===== src/rtl/int2fp_seq.sv =====
// int2fp_seq: sequential signed 32-bit integer to IEEE-754 single-precision converter.
// Latency: zero -> out_valid one cycle after acceptance; nonzero -> L+3 cycles (L = leading zeros of |a|).
// Backpressure: accepts only in IDLE (in_ready); result held in DONE until out_ready.
// Build option: define ROUND_NEAREST_EN for round-to-nearest-even; default truncates toward zero.
module int2fp_seq #(
  parameter int NEXP = 8,
  parameter int NSIG = 23
) (
  input  logic                 clk,
  input  logic                 rst_n,
  input  logic                 in_valid,
  output logic                 in_ready,
  input  logic [31:0]          a,
  output logic                 out_valid,
  input  logic                 out_ready,
  output logic [NEXP+NSIG:0]   p,
  output logic                 INEXACT
);

  typedef enum logic [1:0] {
    IDLE  = 2'd0,
    NORM  = 2'd1,
    ROUND = 2'd2,
    DONE  = 2'd3
  } state_t;

  state_t              state_q;
  logic                sign_q;
  logic [31:0]         mag_q;
  logic [7:0]          exp_q;
  logic                in_ready_q;
  logic                out_valid_q;
  logic [NEXP+NSIG:0]  p_q;
  logic                inexact_q;

  logic [31:0]         mag_abs_d;
  logic                guard;
  logic                sticky;
  logic                round_up;
  logic [23:0]         mant_sum;
  logic [22:0]         mant_d;
  logic [7:0]          exp_d;
  logic                inexact_d;

  // Magnitude of the incoming operand and the rounding datapath for the normalised magnitude.
  always_comb begin
    mag_abs_d = a[31] ? (~a + 32'd1) : a;
    guard     = mag_q[7];
    sticky    = |mag_q[6:0];
`ifdef ROUND_NEAREST_EN
    round_up  = guard & (sticky | mag_q[8]);
`else
    round_up  = 1'b0;
`endif
    mant_sum  = {1'b0, mag_q[30:8]} + {23'd0, round_up};
    // A carry out of the 23-bit field renormalises: mantissa wraps to zero, exponent bumps.
    mant_d    = mant_sum[23] ? 23'd0 : mant_sum[22:0];
    exp_d     = exp_q + {7'd0, mant_sum[23]};
    inexact_d = guard | sticky;
  end

  // Control FSM with registered handshake outputs and result registers.
  always_ff @(posedge clk) begin
    if (!rst_n) begin
      state_q     <= IDLE;
      sign_q      <= 1'b0;
      mag_q       <= 32'd0;
      exp_q       <= 8'd0;
      in_ready_q  <= 1'b1;
      out_valid_q <= 1'b0;
      p_q         <= '0;
      inexact_q   <= 1'b0;
    end else begin
      case (state_q)
        IDLE: begin
          if (in_valid) begin
            sign_q     <= a[31];
            mag_q      <= mag_abs_d;
            // 158 = bias 127 + 31: exponent when the leading one already sits at bit 31.
            exp_q      <= 8'd158;
            in_ready_q <= 1'b0;
            if (a == 32'd0) begin
              p_q         <= '0;
              inexact_q   <= 1'b0;
              out_valid_q <= 1'b1;
              state_q     <= DONE;
            end else begin
              state_q <= NORM;
            end
          end
        end
        NORM: begin
          if (mag_q[31]) begin
            state_q <= ROUND;
          end else begin
            mag_q <= mag_q << 1;
            exp_q <= exp_q - 8'd1;
          end
        end
        ROUND: begin
          p_q         <= {sign_q, exp_d, mant_d};
          inexact_q   <= inexact_d;
          exp_q       <= exp_d;
          out_valid_q <= 1'b1;
          state_q     <= DONE;
        end
        DONE: begin
          if (out_ready) begin
            out_valid_q <= 1'b0;
            in_ready_q  <= 1'b1;
            state_q     <= IDLE;
          end
        end
        default: state_q <= IDLE;
      endcase
    end
  end

  assign in_ready  = in_ready_q;
  assign out_valid = out_valid_q;
  assign p         = p_q;
  assign INEXACT   = inexact_q;

endmodule


===== config.mk =====
export PLATFORM = ihp-sg13g2
export DESIGN_NAME = int2fp_seq
export DESIGN_NICKNAME = d
export VERILOG_FILES = /design/src/rtl/int2fp_seq.sv
export SDC_FILE = /design/constraint.sdc
export NUM_CORES = 1
export LEC_CHECK = 0
export ABC_AREA = 1
export BUFFER_PORTS_ARGS = -buffer_cell sg13g2_buf_1
export CORE_MARGIN = 22
export CORE_UTILIZATION = 30
export CTS_CLUSTER_SIZE = 4
export DETAILED_ROUTE_END_ITERATION = 10
export GPL_TIMING_DRIVEN = 0
export RECOVER_POWER = 100
export SETUP_SLACK_MARGIN = 0.5
export SLEW_MARGIN = 20
export SYNTH_ARGS = -nofsm -noshare
export SYNTH_HDL_FRONTEND = slang
export SYNTH_SLANG_ARGS = --single-unit

===== constraint.sdc =====
create_clock -name clk -period 2.15 [get_ports clk]
set_input_delay 0.3225 -clock clk [delete_from_list [all_inputs] [get_ports clk]]
set_output_delay 0.3225 -clock clk [all_outputs]
set_load 0.01 [all_outputs]

===== ihp-sg13g2_excerpts/config.mk =====
# From ihp-sg13g2/config.mk (excerpt)
# The design's config.mk overrides what is set with ?=.
export DONT_USE_CELLS += \
sg13g2_lgcp_1 \
sg13g2_sighold \
sg13g2_slgcp_1 \
sg13g2_dfrbp_2
export IO_PLACER_V ?= Metal2
export IO_PLACER_H ?= Metal3
export MIN_ROUTING_LAYER    ?= Metal2
export MAX_ROUTING_LAYER    ?= Metal5

===== ihp-sg13g2_excerpts/tech.lef =====
# From ihp-sg13g2/lef/sg13g2_tech.lef (excerpt)
LAYER Metal1
  TYPE ROUTING ;
  DIRECTION HORIZONTAL ;
  PITCH 0.42 ;
  WIDTH 0.16 ;
END Metal1
LAYER Metal2
  TYPE ROUTING ;
  DIRECTION VERTICAL ;
  PITCH 0.48 ;
  WIDTH 0.20 ;
END Metal2
LAYER Metal3
  TYPE ROUTING ;
  DIRECTION HORIZONTAL ;
  PITCH 0.42 ;
  WIDTH 0.20 ;
END Metal3
LAYER Metal4
  TYPE ROUTING ;
  DIRECTION VERTICAL ;
  PITCH 0.48 ;
  WIDTH 0.20 ;
END Metal4
LAYER Metal5
  TYPE ROUTING ;
  DIRECTION HORIZONTAL ;
  PITCH 0.42 ;
  WIDTH 0.20 ;
END Metal5
# From ihp-sg13g2/lef/sg13g2_stdcell.lef (excerpt)
SITE CoreSite
  CLASS CORE ;
  SIZE 0.48 BY 3.78 ;
END CoreSite

===== ihp-sg13g2_excerpts/setRC.tcl =====
# From ihp-sg13g2/setRC.tcl (excerpt)
# kohm/um and pF/um, for estimates until the routed wires are extracted.
set_layer_rc -layer Metal2 -resistance 2.53519E-03 -capacitance 1.69121E-04
set_layer_rc -layer Metal3 -resistance 1.54329E-03 -capacitance 1.82832E-04
set_layer_rc -layer Metal4 -resistance 6.31424E-04 -capacitance 1.66454E-04
set_layer_rc -layer Metal5 -resistance 6.84051E-04 -capacitance 8.57431E-05
set_wire_rc -signal -resistance 2.07259E-03 -capacitance 1.73072E-04
set_wire_rc -clock -resistance 2.48603E-03 -capacitance 1.44812E-04

===== ihp-sg13g2_excerpts/cells.lib =====
/* An excerpt, not the whole library; the values are those that the flow read. Cells: for some kinds
   of gate, the type with the most total area after synthesis of the first run. Some cells of the
   worst setup path after layout of the first run are included. Delay tables are given for some arcs
   of that path, cut to the rows and columns near its slews and loads. Further tables are examples,
   with their first few index points only. Everything else is left out. */
/* ihp-sg13g2/lib/sg13g2_stdcell_typ_1p20V_25C.lib */
library (sg13g2_stdcell_typ_1p20V_25C) {
  delay_model : table_lookup;
  capacitive_load_unit (1,pf);
  leakage_power_unit : "1pW";
  time_unit : "1ns";
  voltage_unit : "1V";
  nom_temperature : 25;
  nom_voltage : 1.2;
  operating_conditions (sg13g2_stdcell_typ_1p20V_25C) {
    process : 1;
    temperature : 25;
    voltage : 1.2;
  }
  lu_table_template (TIMING_DELAY_7x7ds1) {
    variable_1 : input_net_transition;
    variable_2 : total_output_net_capacitance;
  }
  power_lut_template (passive_POWER_7x1ds1) {
    variable_1 : input_transition_time;
  }
  cell (sg13g2_a21oi_1) {
    area : 9.072;
    cell_leakage_power : 114.477;
    pin (Y) {
      direction : "output";
      function : "!((A1*A2)+B1)";
    }
    pin (A1) {
      direction : "input";
      capacitance : 0.00301392;
      rise_capacitance : 0.00298592;
      fall_capacitance : 0.00304192;
    }
    pin (A2) {
      direction : "input";
      capacitance : 0.00304949;
      rise_capacitance : 0.00309582;
      fall_capacitance : 0.00300316;
    }
    pin (B1) {
      direction : "input";
      capacitance : 0.00287829;
      rise_capacitance : 0.0029488;
      fall_capacitance : 0.00280779;
    }
  }
  cell (sg13g2_a21oi_2) {
    area : 14.5152;
    pin (Y) {
      direction : "output";
      function : "!((A1*A2)+B1)";
      timing () {
        related_pin : "A1";
        timing_sense : negative_unate;
        timing_type : combinational;
        cell_fall (TIMING_DELAY_7x7ds1) {
          index_1 ("0.0186, 0.0966");
          index_2 ("0.001, 0.0468");
          values ( \
            "0.0360945, 0.133629", \
            "0.0637239, 0.17566" \
          );
        }
      }
    }
    pin (A1) {
      direction : "input";
      capacitance : 0.00581304;
      rise_capacitance : 0.00575811;
      fall_capacitance : 0.00586796;
    }
    pin (A2) {
      direction : "input";
      capacitance : 0.00608028;
      rise_capacitance : 0.00617136;
      fall_capacitance : 0.0059892;
    }
    pin (B1) {
      direction : "input";
      capacitance : 0.00564011;
      rise_capacitance : 0.00578165;
      fall_capacitance : 0.00549856;
    }
  }
  cell (sg13g2_buf_2) {
    area : 9.072;
    pin (X) {
      direction : "output";
      function : "A";
      timing () {
        related_pin : "A";
        timing_sense : positive_unate;
        timing_type : combinational;
        cell_fall (TIMING_DELAY_7x7ds1) {
          index_1 ("0.0186, 0.0966, 0.174");
          index_2 ("0.001, 0.0468, 0.078");
          values ( \
            "0.0610477, 0.122568, 0.157706", \
            "0.0973287, 0.160149, 0.195372", \
            "0.121182, 0.185907, 0.221283" \
          );
        }
      }
    }
    pin (A) {
      direction : "input";
      capacitance : 0.00261926;
      rise_capacitance : 0.002663;
      fall_capacitance : 0.00257552;
    }
  }
  cell (sg13g2_dfrbpq_1) {
    area : 48.9888;
    cell_leakage_power : 510.516;
    pin (Q) {
      direction : "output";
      function : "IQ";
    }
    pin (CLK) {
      direction : "input";
      capacitance : 0.00276968;
      rise_capacitance : 0.00296935;
      fall_capacitance : 0.00253673;
      internal_power () {
        rise_power (passive_POWER_7x1ds1) {
          index_1 ("0.0186, 0.0966, 0.174");
          values ( \
            "0.0110468, 0.0106605, 0.0106869" \
          );
        }
      }
    }
    pin (D) {
      direction : "input";
      capacitance : 0.00141962;
      rise_capacitance : 0.00140953;
      fall_capacitance : 0.00142972;
    }
    pin (RESET_B) {
      direction : "input";
      capacitance : 0.00508666;
      rise_capacitance : 0.00509659;
      fall_capacitance : 0.00507838;
    }
    ff (IQ,IQN) {
      clear : "RESET_B'";
      clocked_on : "CLK";
      next_state : "D";
    }
  }
  cell (sg13g2_nand2_1) {
    area : 7.2576;
    cell_leakage_power : 81.2456;
    pin (Y) {
      direction : "output";
      function : "!(A*B)";
    }
    pin (A) {
      direction : "input";
      capacitance : 0.00288593;
      rise_capacitance : 0.00292764;
      fall_capacitance : 0.00284422;
    }
    pin (B) {
      direction : "input";
      capacitance : 0.00297812;
      rise_capacitance : 0.00309603;
      fall_capacitance : 0.0028602;
    }
  }
  cell (sg13g2_nand2_2) {
    area : 10.8864;
    pin (Y) {
      direction : "output";
      function : "!(A*B)";
      timing () {
        related_pin : "A";
        timing_sense : negative_unate;
        timing_type : combinational;
        cell_rise (TIMING_DELAY_7x7ds1) {
          index_1 ("0.0186, 0.0966, 0.174");
          index_2 ("0.001, 0.0468, 0.078");
          values ( \
            "0.0204448, 0.0866931, 0.130066", \
            "0.0389719, 0.129352, 0.17423", \
            "0.0479238, 0.162963, 0.213153" \
          );
        }
        cell_fall (TIMING_DELAY_7x7ds1) {
          index_1 ("0.0186, 0.0966, 0.174");
          index_2 ("0.001, 0.0468, 0.078");
          values ( \
            "0.027759, 0.128487, 0.194985", \
            "0.0486642, 0.169885, 0.237191", \
            "0.0604594, 0.205843, 0.277278" \
          );
        }
      }
    }
    pin (A) {
      direction : "input";
      capacitance : 0.00559162;
      rise_capacitance : 0.00568422;
      fall_capacitance : 0.00549903;
    }
    pin (B) {
      direction : "input";
      capacitance : 0.00571313;
      rise_capacitance : 0.00595231;
      fall_capacitance : 0.00547395;
    }
  }
  cell (sg13g2_nand4_1) {
    area : 10.8864;
    pin (Y) {
      direction : "output";
      function : "!(A*B*C*D)";
      timing () {
        related_pin : "A";
        timing_sense : negative_unate;
        timing_type : combinational;
        cell_fall (TIMING_DELAY_7x7ds1) {
          index_1 ("0.0186, 0.0966, 0.174");
          index_2 ("0.001, 0.0234");
          values ( \
            "0.0571422, 0.23621", \
            "0.0832838, 0.269501", \
            "0.101703, 0.302745" \
          );
        }
      }
    }
    pin (A) {
      direction : "input";
      capacitance : 0.00287103;
      rise_capacitance : 0.00290247;
      fall_capacitance : 0.00283958;
    }
    pin (B) {
      direction : "input";
      capacitance : 0.00301034;
      rise_capacitance : 0.00310698;
      fall_capacitance : 0.00291369;
    }
    pin (C) {
      direction : "input";
      capacitance : 0.00302907;
      rise_capacitance : 0.00313842;
      fall_capacitance : 0.00291972;
    }
    pin (D) {
      direction : "input";
      capacitance : 0.00299934;
      rise_capacitance : 0.00312127;
      fall_capacitance : 0.00287742;
    }
  }
  cell (sg13g2_nor3_2) {
    area : 16.3296;
    pin (Y) {
      direction : "output";
      function : "!(A+B+C)";
      timing () {
        related_pin : "C";
        timing_sense : negative_unate;
        timing_type : combinational;
        cell_rise (TIMING_DELAY_7x7ds1) {
          index_1 ("0.0186, 0.0966, 0.174");
          index_2 ("0.001, 0.0468, 0.078");
          values ( \
            "0.0462979, 0.253526, 0.390759", \
            "0.0695274, 0.282839, 0.420789", \
            "0.0837911, 0.313448, 0.451341" \
          );
        }
      }
    }
    pin (A) {
      direction : "input";
      capacitance : 0.00575969;
      rise_capacitance : 0.00569391;
      fall_capacitance : 0.00582547;
    }
    pin (B) {
      direction : "input";
      capacitance : 0.0057518;
      rise_capacitance : 0.00575015;
      fall_capacitance : 0.00575344;
    }
    pin (C) {
      direction : "input";
      capacitance : 0.00557185;
      rise_capacitance : 0.00574315;
      fall_capacitance : 0.00540054;
    }
  }
}

Cells and area after synthesis of the first run, for the excerpt's cell types
- instances and area (library cell ; number ; total area (um^2)):
    dfrbpq_1 ; 78 ; 3821.1
    a21oi_1 ; 68 ; 616.9
    nand2_1 ; 64 ; 464.5
    a21oi_2 ; 30 ; 435.5
    nand2_2 ; 31 ; 337.5
    nor3_2 ; 3 ; 49.0
    nand4_1 ; 3 ; 32.7
    buf_2 ; 1 ; 9.1
    types not in the excerpt (19) ; 234 ; 2101.7
    total ; 512 ; 7867.9

Slew, load and delay along the final worst setup path of the first run
Extracted parasitics: loads include the wires, and delays are computed at the effective capacitance, not at the whole load.
- kind: input -> register
- arrival at the input port: 0.3225 ns
- arc by arc (library cell ; timing arc ; edge in and out ; input wire delay (ns) ; input transition (ns) ; fanout ; output load (pF) ; arc delay (ns) ; arrival at the output (ns)):
    buf_16 ; A -> X ; fall -> fall ; 0.0006 ; 0.0011 ; 2 ; 0.0119 ; 0.0567 ; 0.3798
    nor2_2 ; A -> Y ; fall -> rise ; 0.0002 ; 0.0177 ; 2 ; 0.0081 ; 0.0603 ; 0.4403
    nand4_1 ; D -> Y ; rise -> fall ; 0.0001 ; 0.0492 ; 1 ; 0.0042 ; 0.1184 ; 0.5588
    buf_2 ; A -> X ; fall -> fall ; 0.0000 ; 0.0858 ; 2 ; 0.0145 ; 0.1105 ; 0.6693
    nor3_2 ; C -> Y ; fall -> rise ; 0.0004 ; 0.0359 ; 2 ; 0.0071 ; 0.0792 ; 0.7490
    nand4_1 ; A -> Y ; rise -> fall ; 0.0000 ; 0.0814 ; 2 ; 0.0075 ; 0.1317 ; 0.8807
    nor3_1 ; C -> Y ; fall -> rise ; 0.0000 ; 0.1209 ; 2 ; 0.0111 ; 0.1800 ; 1.0608
    buf_1 ; A -> X ; rise -> rise ; 0.0002 ; 0.1798 ; 1 ; 0.0066 ; 0.1218 ; 1.1827
    nand4_1 ; A -> Y ; rise -> fall ; 0.0001 ; 0.0414 ; 1 ; 0.0059 ; 0.1045 ; 1.2873
    buf_4 ; A -> X ; fall -> fall ; 0.0001 ; 0.1051 ; 2 ; 0.0152 ; 0.1125 ; 1.3999
    nor3_1 ; C -> Y ; fall -> rise ; 0.0002 ; 0.0290 ; 2 ; 0.0122 ; 0.1591 ; 1.5592
    nand3_1 ; A -> Y ; rise -> fall ; 0.0002 ; 0.1846 ; 1 ; 0.0088 ; 0.1464 ; 1.7059
    nand2_2 ; A -> Y ; fall -> rise ; 0.0001 ; 0.1168 ; 2 ; 0.0150 ; 0.0709 ; 1.7768
    nand2_2 ; A -> Y ; rise -> fall ; 0.0001 ; 0.0558 ; 1 ; 0.0088 ; 0.0566 ; 1.8336
    buf_8 ; A -> X ; fall -> fall ; 0.0000 ; 0.0434 ; 6 ; 0.0970 ; 0.1083 ; 1.9419
    buf_16 ; A -> X ; fall -> fall ; 0.0008 ; 0.0515 ; 2 ; 0.0430 ; 0.0861 ; 2.0288
    buf_16 ; A -> X ; fall -> fall ; 0.0009 ; 0.0247 ; 8 ; 0.0764 ; 0.0787 ; 2.1084
    nand2_2 ; A -> Y ; fall -> rise ; 0.0020 ; 0.0296 ; 1 ; 0.0078 ; 0.0333 ; 2.1437
    a21oi_2 ; A1 -> Y ; rise -> fall ; 0.0001 ; 0.0330 ; 1 ; 0.0038 ; 0.0473 ; 2.1911
- data arrival time: 2.1911 ns
- required time: 2.3169 ns
- slack: 0.1258 ns

==> results of run 1 <==
[synth_stat cells (3+ instances only)]
cell type	count	area share, %
inv_1	45	3.1
nor3_1	3	0.35
nor2_1	33	3.0
a22oi_1	31	4.3
nand4_1	3	0.42
nand2_1	64	5.9
nor3_2	3	0.62
a21oi_1	68	7.8
buf_1	27	2.5
a21oi_2	30	5.5
nand3b_1	8	1.3
nand2_2	31	4.3
buf_16	3	1.7
dfrbpq_1	78	49
a221oi_1	3	0.55
o21ai_1	25	2.9
nand2b_1	11	1.3
nand3_1	33	3.8
[power groups by stage]
| stage | clock [mW] | combinational, mW | sequential [mW] |
|---|---|---|---|
| after floorplan | 0 | 0.324 | 2.16 |
| after CTS | 1.62 | 0.549 | 2.15 |
| after detailed placement | 0 | 0.478 | 2.17 |
| after global placement | 0 | 0.446 | 2.17 |
| final | 1.60 | 0.595 | 2.15 |
| after global routing | 1.67 | 0.656 | 2.16 |
[per-stage QoR]
stage / TNS (ps) / worst slack (ps) / util (%) / std cells
finish: 0 / 126 / 42.8 / 767
global route: -39.9 / -39.4 / 42.8 / 767
CTS: 0 / 227 / 41.6 / 757
detailed placement: -15690 / -565 / 35.6 / 686
global placement: -10470 / -308 / 34.9 / 658
floorplan: 0 / 211 / - / 589
[state kept, by name, summed over array words and instances (netlist names)]
register	count
in_ready	1
sign_q	1
INEXACT	1
exp_q	8
out_valid	1
p	32
mag_q	32
state_q	2
[kinds of logic (layout without fill, tap and decap cells)]
| logic type | Yosys count | count (layout) | synth area share [%] |
|---|---|---|---|
| AO/OA/AOI/OAI | 157 | 157 | 21.1 |
| XOR/XNOR | 3 | 3 | 0.553 |
| buffers and inverters | 78 | 256 | 7.93 |
| AND/OR/NAND/NOR | 195 | 195 | 21.8 |
| flip-flops | 78 | 78 | 48.6 |
| other | 1 | 78 | 0.0922 |
[routing by layer]
metal / part of all wire, % / routed length [um] / vias to the layer above / track usage [%]
Metal1: - / - / 2246 / -
Metal3: 43 / 8050 / 90 / 9.40
Metal5: 0.011 / 2 / - / 0
Metal2: 54 / 10100 / 1893 / 15.1
Metal4: 3.3 / 624 / 2 / 0.283
[worst paths after layout]
check | start | endpoint | slack, ps | cells past startpoint
min reg2reg | p[13] | p[13] | 290 | 2
max | a[0] | p[28] | 130 | 19
min | in_valid | exp_q[0] | 220 | 2
max reg2reg | state_q[0] | exp_q[3] | 540 | 12
[layout make-up]
type                            instances  area, um^2  share of cell area [%]
Buffer                                 33         377                    3.44
Clock buffer                           17         749                    6.82
Clock inverter                          2        10.9                  0.0991
Inverter                               45         269                    2.44
Multi-Input combinational cell        355        3530                    32.1
Sequential cell                        78        3820                    34.8
Tie cell                               78         566                    5.15
Timing Repair Buffer                  159        1660                    15.1
[critical path: cells and delay by family]
kind            cells  cell delay, ps
simple gates       11            1140
buf+inv             7             680
compound gates      1              50
[what timing repair did]
item	4_1_cts	5_1_grt
resized for setup	52	47
setup buffers	52	10
cloned	0	0
endpoints found under the setup margin	72	60
pin swaps	25	26
==> impl_metrics.json, run 1 <==
{
  "cts_buffers": 17,
  "clock-sinks": 78,
  "final_cell_area_um2": 11000,
  "p_comb_share_pct": 13.7,
  "drc_errors": 0,
  "drv_fanout": 1,
  "violations": "max-fanout violations",
  "cts.clk_slew.worst_paths_ps": 30,
  "routed_via_density": 5.52,
  "hp-class": "in -> reg",
  "io_buffers": 69,
  "root_buffer": "buf_8",
  "crit_path_start_kind": "input pin",
  "cp_slowest_cell": "nor3_1",
  "finalClockSkew_ps": 5.80,
  "dp_hpwl_mm": 14.3,
  "netlist_instances": 512,
  "grt_pass1_vias": 4208,
  "slew_headroom_pct": 86.7,
  "hold_ws_ps": 223,
  "placed_area_um2": 9150,
  "crit_chain": "buf_16 > nor2_2 > nand4_1 > buf_2 > nor3_2 > nand4_1 > nor3_1 > buf_1 > nand4_1 > buf_4 > nor3_1 > nand3_1 > nand2_2 > nand2_2 > buf_8 > buf_16 > buf_16 > nand2_2 > a21oi_2",
  "switching_share_pct": 19.7,
  "die_h_um": 206,
  "wl_per_cell_um": 24.4,
  "finalCritPeriodShare_pct": 94.2,
  "syn_area_um2": 7870,
  "rows": 42,
  "start_util_pct": 30.6,
  "p_seq_share_pct": 49.6,
  "first_pass_iters": 5,
  "grt_setup_unrepaired": "true",
  "arrival_ps": 2190,
  "place.gp.congestion": 0.490,
  "grt_overflow_total": 0,
  "maxSlewViolCount": 0,
  "grt_pass1_wl_mm": 28.2,
  "taps": 0,
  "vias": 4231,
  "grt_max_degree": 17,
  "syn_to_final_growth_pct": 39.6,
  "ys_types": 27,
  "synth_warnings": 1,
  "yosysSeqAreaShare_pct": 48.6,
  "antenna_found_initial": 0,
  "crit_type": "in -> reg",
  "max_freq_mhz": 494,
  "p_sw_mw": 0.856,
  "postCtsHoldBufs": 0,
  "wl_mm": 18.7,
  "power_density_nw_per_um2": 395,
  "total_power_mw": 4.34,
  "clk_latency_ps": 300,
  "p_leak_nw": 980,
  "cp-end-kind": "flop",
  "worst_pin_slew_ps": 334,
  "hold_violations": 0,
  "yosys_register_bits": 78,
  "p_int_mw": 3.49,
  "status": "complete, but fails checks",
  "setup_viol": 0,
  "postRouteAntennaNets": 0,
  "ioPinCount": 71,
  "syn_area_per_cell_um2": 15.4,
  "htree_levels": 4,
  "diodes": 0,
  "grt_use_total_pct": 6.02,
  "pwr-share-clk_pct": 36.7,
  "synth_flop_cell": "dfrbpq_1",
  "die_x_um": 206,
  "ir_drop_uv": 11000,
  "critPathMaxStageDelay_ps": 180,
  "crit_path_max_fanout": 8,
  "die_area_um2": 42400,
  "fill_cells": 1608,
  "period_needed_ps": 2020,
  "clockBufferDepth": 2,
  "final_common_cell": "buf_1",
  "fin_nets": 803,
  "coreArea_um2": 25700,
  "cts_tree": "built",
  "maxCapViolCount": 0,
  "drive_gt1_share_pct": 20.1,
  "mostFrequentLayoutCells": "buf_1 (150), dfrbpq_1 (78), tiehi (78)",
  "required_ps": 2320,
  "drtIter0Drc": 230
}
(Power assumes the default switching activity.)
==> inputs of run 2 (changes only) <==
Settings changed: ABC_AREA 1 to unset.
==> impl_metrics.json, run 2 <==
{
  "die_x_um": 213,
  "cts.clk_slew.worst_paths_ps": 30,
  "coreArea_um2": 28000,
  "clock-sinks": 78,
  "syn_to_final_growth_pct": 25.4,
  "dp_slack_ps": 53.3,
  "final_cell_area_um2": 10700,
  "violations": "max-fanout violations",
  "yosysTopAreaCell": "dfrbpq_1",
  "synth_warnings": 1,
  "wl_mm": 21.0,
  "synth_most_common_cell": "dfrbpq_1",
  "drv_fanout": 1,
  "path_common_cell": "buf_1",
  "finalCritPeriodShare_pct": 83.3,
  "maxCapViolCount": 0,
  "grt_pass1_wl_mm": 32.0,
  "htree_levels": 4,
  "crit_family": "simple AND/OR/NAND/NOR gates",
  "grt_pass1_vias": 4749,
  "cts_tree": "built",
  "final-seq-area_um2": 3820,
  "start_util_pct": 30.5,
  "grt_use_total_pct": 6.29,
  "stdcell_count": 782,
  "ioPinCount": 71,
  "place.gp.congestion": 0.505,
  "synthTopCellsByCount": "dfrbpq_1 (78), a22oi_1 (65), o21ai_1 (64)",
  "diodes": 0,
  "clockBufferDepth": 2,
  "io_buffers": 67,
  "power_density_nw_per_um2": 377,
  "crit_path_max_fanout": 8,
  "hold_violations": 0,
  "grt_overflow_total": 0,
  "status": "complete, but fails checks",
  "grt_setup_unrepaired": "true",
  "arrival_ps": 1960,
  "crit_type": "in -> reg",
  "drtIter0Drc": 224,
  "finalClockSkew_ps": 7.18,
  "maxSlewViolCount": 0,
  "setup_viol": 0,
  "crit_path_start_kind": "input pin",
  "syn_area_per_cell_um2": 15.0,
  "crit_chain": "buf_1 > nor4_1 > buf_1 > nand2_1 > buf_1 > buf_1 > nor4_1 > nand2b_1 > o21ai_1",
  "die_h_um": 213,
  "rows": 44,
  "setup_slack_ps": 358,
  "required_ps": 2320,
  "dp_hpwl_mm": 17.3,
  "fill_cells": 1827,
  "die_area_um2": 45300,
  "syn_area_um2": 8560,
  "fin_nets": 818,
  "taps": 0,
  "final_common_cell": "buf_1",
  "grt_max_degree": 17,
  "period_needed_ps": 1790,
  "max_freq_mhz": 558,
  "cp_num_buf_inv": 4,
  "drc_errors": 0,
  "dp.cells": 760,
  "fin_setup_tns_ps": 0,
  "root_buffer": "buf_8",
  "postRouteAntennaNets": 0,
  "critPathMaxStageDelay_ps": 330,
  "synth_top_area_share_pct": 44.7,
  "drive_gt1_share_pct": 3.96,
  "hp-class": "in -> reg",
  "yosys-top-cells-area": "dfrbpq_1 (45%), a22oi_1 (8.2%), o21ai_1 (6.8%), nand2_1 (5.2%), and2_1 (4.2%)",
  "slew_headroom_pct": 84.9,
  "total_power_mw": 4.05,
  "wl_per_cell_um": 26.8,
  "yosys_register_bits": 78,
  "cts_buffers": 17,
  "ir_drop_uv": 13100,
  "cp-end-kind": "flop",
  "p_leak_nw": 1120,
  "multi_input_area_um2": 4230,
  "synth_flop_cell": "dfrbpq_1",
  "mostFrequentLayoutCells": "buf_1 (155), dfrbpq_1 (78), tiehi (78)",
  "placed_area_um2": 9930,
  "first_pass_iters": 5,
  "worst_pin_slew_ps": 380,
  "yosysSeqAreaShare_pct": 44.7,
  "vias": 4816,
  "cp_slowest_cell": "nor4_1",
  "netlist_instances": 571,
  "ys_types": 32,
  "routed_via_density": 6.16,
  "clk_latency_ps": 300,
  "antenna_found_initial": 0
}
## run 2: kinds of logic (layout without fill, tap and decap cells)
group | Yosys count | in the layout | synth area share (%)
flip-flops | 78 | 78 | 44.7
other | 1 | 78 | 0.0848
AO/OA/AOI/OAI | 154 | 154 | 17.8
multiplexers | 5 | 5 | 1.06
AND/OR/NAND/NOR | 251 | 251 | 27.3
buffers and inverters | 63 | 197 | 5.85
XOR/XNOR | 19 | 19 | 3.22
## run 2: timing repair
action / 4_1_cts / 5_1_grt
hold buffers: 0 / 0
gates resized for setup: 6 / 12
endpoints found under the setup margin: 45 / 54
pin swaps: 2 / 0
setup buffers: 3 / 0
## run 2: area by class of cell
cell class	instances	area share [%]
Sequential cell	78	35.6
Clock inverter	2	0.101
Multi-Input combinational cell	429	39.5
Inverter	12	0.609
Timing Repair Buffer	115	8.06
Buffer	51	3.91
Clock buffer	17	6.98
Tie cell	78	5.27
## run 2: path summary, 6_finish.rpt
kind / startpoint / end / slack, ps / cells after the start
max reg2reg: state_q[0] / mag_q[15] / 410 / 10
max: a[1] / out_valid / 360 / 9
min: a[0] / mag_q[0] / 250 / 3
min reg2reg: p[15] / p[15] / 300 / 2
## run 2: through the flow
| step | hold slack [ps] | util [%] |
|---|---|---|
| 2_1_floorplan | 279 | - |
| 3_3_place_gp | 290 | 34.3 |
| 3_5_place_dp | 297 | 35.4 |
| 4_1_cts | 242 | 38.4 |
| 5_1_grt | 255 | 38.3 |
| 6_report | 248 | 38.3 |
## run 2: power breakdown
group | total (mW) | internal (mW) | switching, mW
Clock | 1.59 | 1.11 | 0.470
Combinational | 0.352 | 0.128 | 0.224
Sequential | 2.11 | 2.07 | 0.0479
Total | 4.05 | 3.31 | 0.742
## run 2: routing by layer
layer,global-route usage (%),wire length [um],part of all wire [%]
Metal4,0.158,826,3.9
Metal2,15.4,10400,49
Metal3,10.2,9790,47
Metal5,0,16,0.076
## run 2: worst min-delay path, delay by kind of cell
family	cells	cell delay [ps]
AO/OA/AOI/OAI	1	80
buffers and inverters	1	70
AND/OR/NAND/NOR	1	40
==> inputs of run 3 (changes only) <==
Clock period 2.15 ns to 1.75 ns, I/O delays scaled along.
==> impl_metrics.json, run 3 (same netlist as run 2, synthesis figures left out) <==
{
  "ir_drop_uv": 6150,
  "drv_fanout": 1,
  "fin_setup_tns_ps": 0,
  "setup_viol": 0,
  "p_comb_share_pct": 13.2,
  "power_density_nw_per_um2": 419,
  "coreArea_um2": 28000,
  "switching_share_pct": 18.7,
  "cts.clk_slew.worst_paths_ps": 30,
  "dp.cells": 760,
  "mostFrequentLayoutCells": "buf_1 (163), dfrbpq_1 (78), tiehi (78)",
  "ioPinCount": 71,
  "taps": 0,
  "total_power_mw": 5.25,
  "fill_cells": 1703,
  "grt_overflow_total": 0,
  "die_x_um": 213,
  "fin_util_pct": 44.8,
  "wl_mm": 23.8,
  "status": "complete, but fails checks",
  "cts_buffers": 17,
  "final_common_cell": "buf_1",
  "dr_wl_metal4_mm": 1.47,
  "first_pass_iters": 4,
  "dp_hpwl_mm": 17.3,
  "io_buffers": 67,
  "p_int_mw": 4.27,
  "grt_pass1_wl_mm": 33.6,
  "p_seq_share_pct": 49.5,
  "drive_gt1_share_pct": 13.8,
  "finalCritPeriodShare_pct": 86.4,
  "routed_via_density": 6.14,
  "p_leak_nw": 1060,
  "clockBufferDepth": 2,
  "clk_latency_ps": 310,
  "grt_max_degree": 17,
  "p_sw_mw": 0.982,
  "top_layer": "Metal5",
  "max_freq_mhz": 661,
  "stdcell_count": 858,
  "required_ps": 1930,
  "cp_slowest_cell": "dfrbpq_1",
  "hold_violations": 0,
  "vias": 5265,
  "clock-sinks": 78,
  "crit_path_max_fanout": 6,
  "hold_ws_ps": 158,
  "grt_pass1_vias": 4944,
  "drc_errors": 0,
  "maxSlewViolCount": 0,
  "die_area_um2": 45300,
  "worst_pin_slew_ps": 274,
  "grt_setup_unrepaired": "true",
  "htree_levels": 4,
  "grt_use_total_pct": 6.63,
  "rows": 44,
  "pwr-share-clk_pct": 37.3,
  "period_needed_ps": 1510,
  "start_util_pct": 30.5,
  "finalClockSkew_ps": 25.3,
  "slew_headroom_pct": 89.1,
  "fin_nets": 894,
  "maxCapViolCount": 0,
  "root_buffer": "buf_8",
  "crit_path_start_kind": "flop",
  "drtIter0Drc": 379,
  "cts_tree": "built",
  "crit_family": "simple AND/OR/NAND/NOR gates",
  "violations": "max-fanout violations",
  "drt-metal2-wl_mm": 12.1,
  "wl_per_cell_um": 27.8,
  "path_common_cell": "buf_1",
  "critPathMaxStageDelay_ps": 180,
  "cp_num_buf_inv": 6,
  "diodes": 0,
  "arrival_ps": 1690,
  "antenna_found_initial": 0,
  "hp-class": "in -> reg",
  "crit_chain": "buf_1 > buf_16 > nand2b_1 > buf_1 > buf_4 > nor2_1 > buf_8 > buf_1 > nand3_1 > or3_1 > nand4_1",
  "die_h_um": 213,
  "cp-end-kind": "flop",
  "postRouteAntennaNets": 0,
  "rrSetupSlack_ps": 240,
  "syn_to_final_growth_pct": 46.5,
  "place.gp.congestion": 0.506,
  "crit_type": "reg -> reg",
  "metal3WireLength_mm": 10.2
}
-- run 3: cell type report --
cell class	instances	area (um^2)	share of cell area, %
multi-input cells	429	4330	34.5
flip-flops and latches	78	3820	30.5
repair buffers	191	2290	18.2
clock buffers	17	749	5.98
plain buffers	51	713	5.69
tie cells	78	566	4.51
inverters	12	68.9	0.550
clock inverters	2	10.9	0.0868
-- run 3: through the flow --
step / area, um^2 / setup slack, ps
detailed placement: 9980 / -316
floorplan: 9160 / 323
global placement: 9650 / -96.2
global route: 12500 / 161
CTS: 11500 / 484
finish: 12500 / 238
-- run 3: path summary, 6_finish.rpt --
| path | startpoint | to | cells past startpoint |
|---|---|---|---|
| setup reg to reg | state_q[0] | mag_q[25] | 11 |
| hold reg to reg | p[11] | p[11] | 2 |
| hold / removal | a[16] | mag_q[16] | 3 |
| setup / recovery | state_q[0] | mag_q[25] | 11 |
-- run 3: worst register-to-register path, delay by kind of cell (launching register included) --
family / cells / stage delay [ps]
buffers and inverters: 6 / 590
DFF: 1 / 180
and+or+nand+nor: 5 / 620
-- run 3: repair_timing --
item                       in CTS  in global routing
resized for setup              88                100
hold buffers                    0                  0
setup buffers                  36                 43
pin swaps                      22                 69
hold endpoints to repair        0                  0
setup endpoints to repair      75                 73
-- run 3: routing by layer --
metal   vias up  track usage, %
Metal1     2629               -
Metal2     2425            16.6
Metal3      206            10.4
Metal4        5           0.237
Metal5        -               0
-- run 3: power by group through the flow --
stage | registers [mW] | logic, mW | clock network, mW
finish | 2.60 | 0.693 | 1.96
floorplan | 2.59 | 0.272 | 0
detailed placement | 2.62 | 0.425 | 0
CTS | 2.60 | 0.505 | 1.99
global placement | 2.62 | 0.392 | 0
global route | 2.61 | 0.746 | 2.06
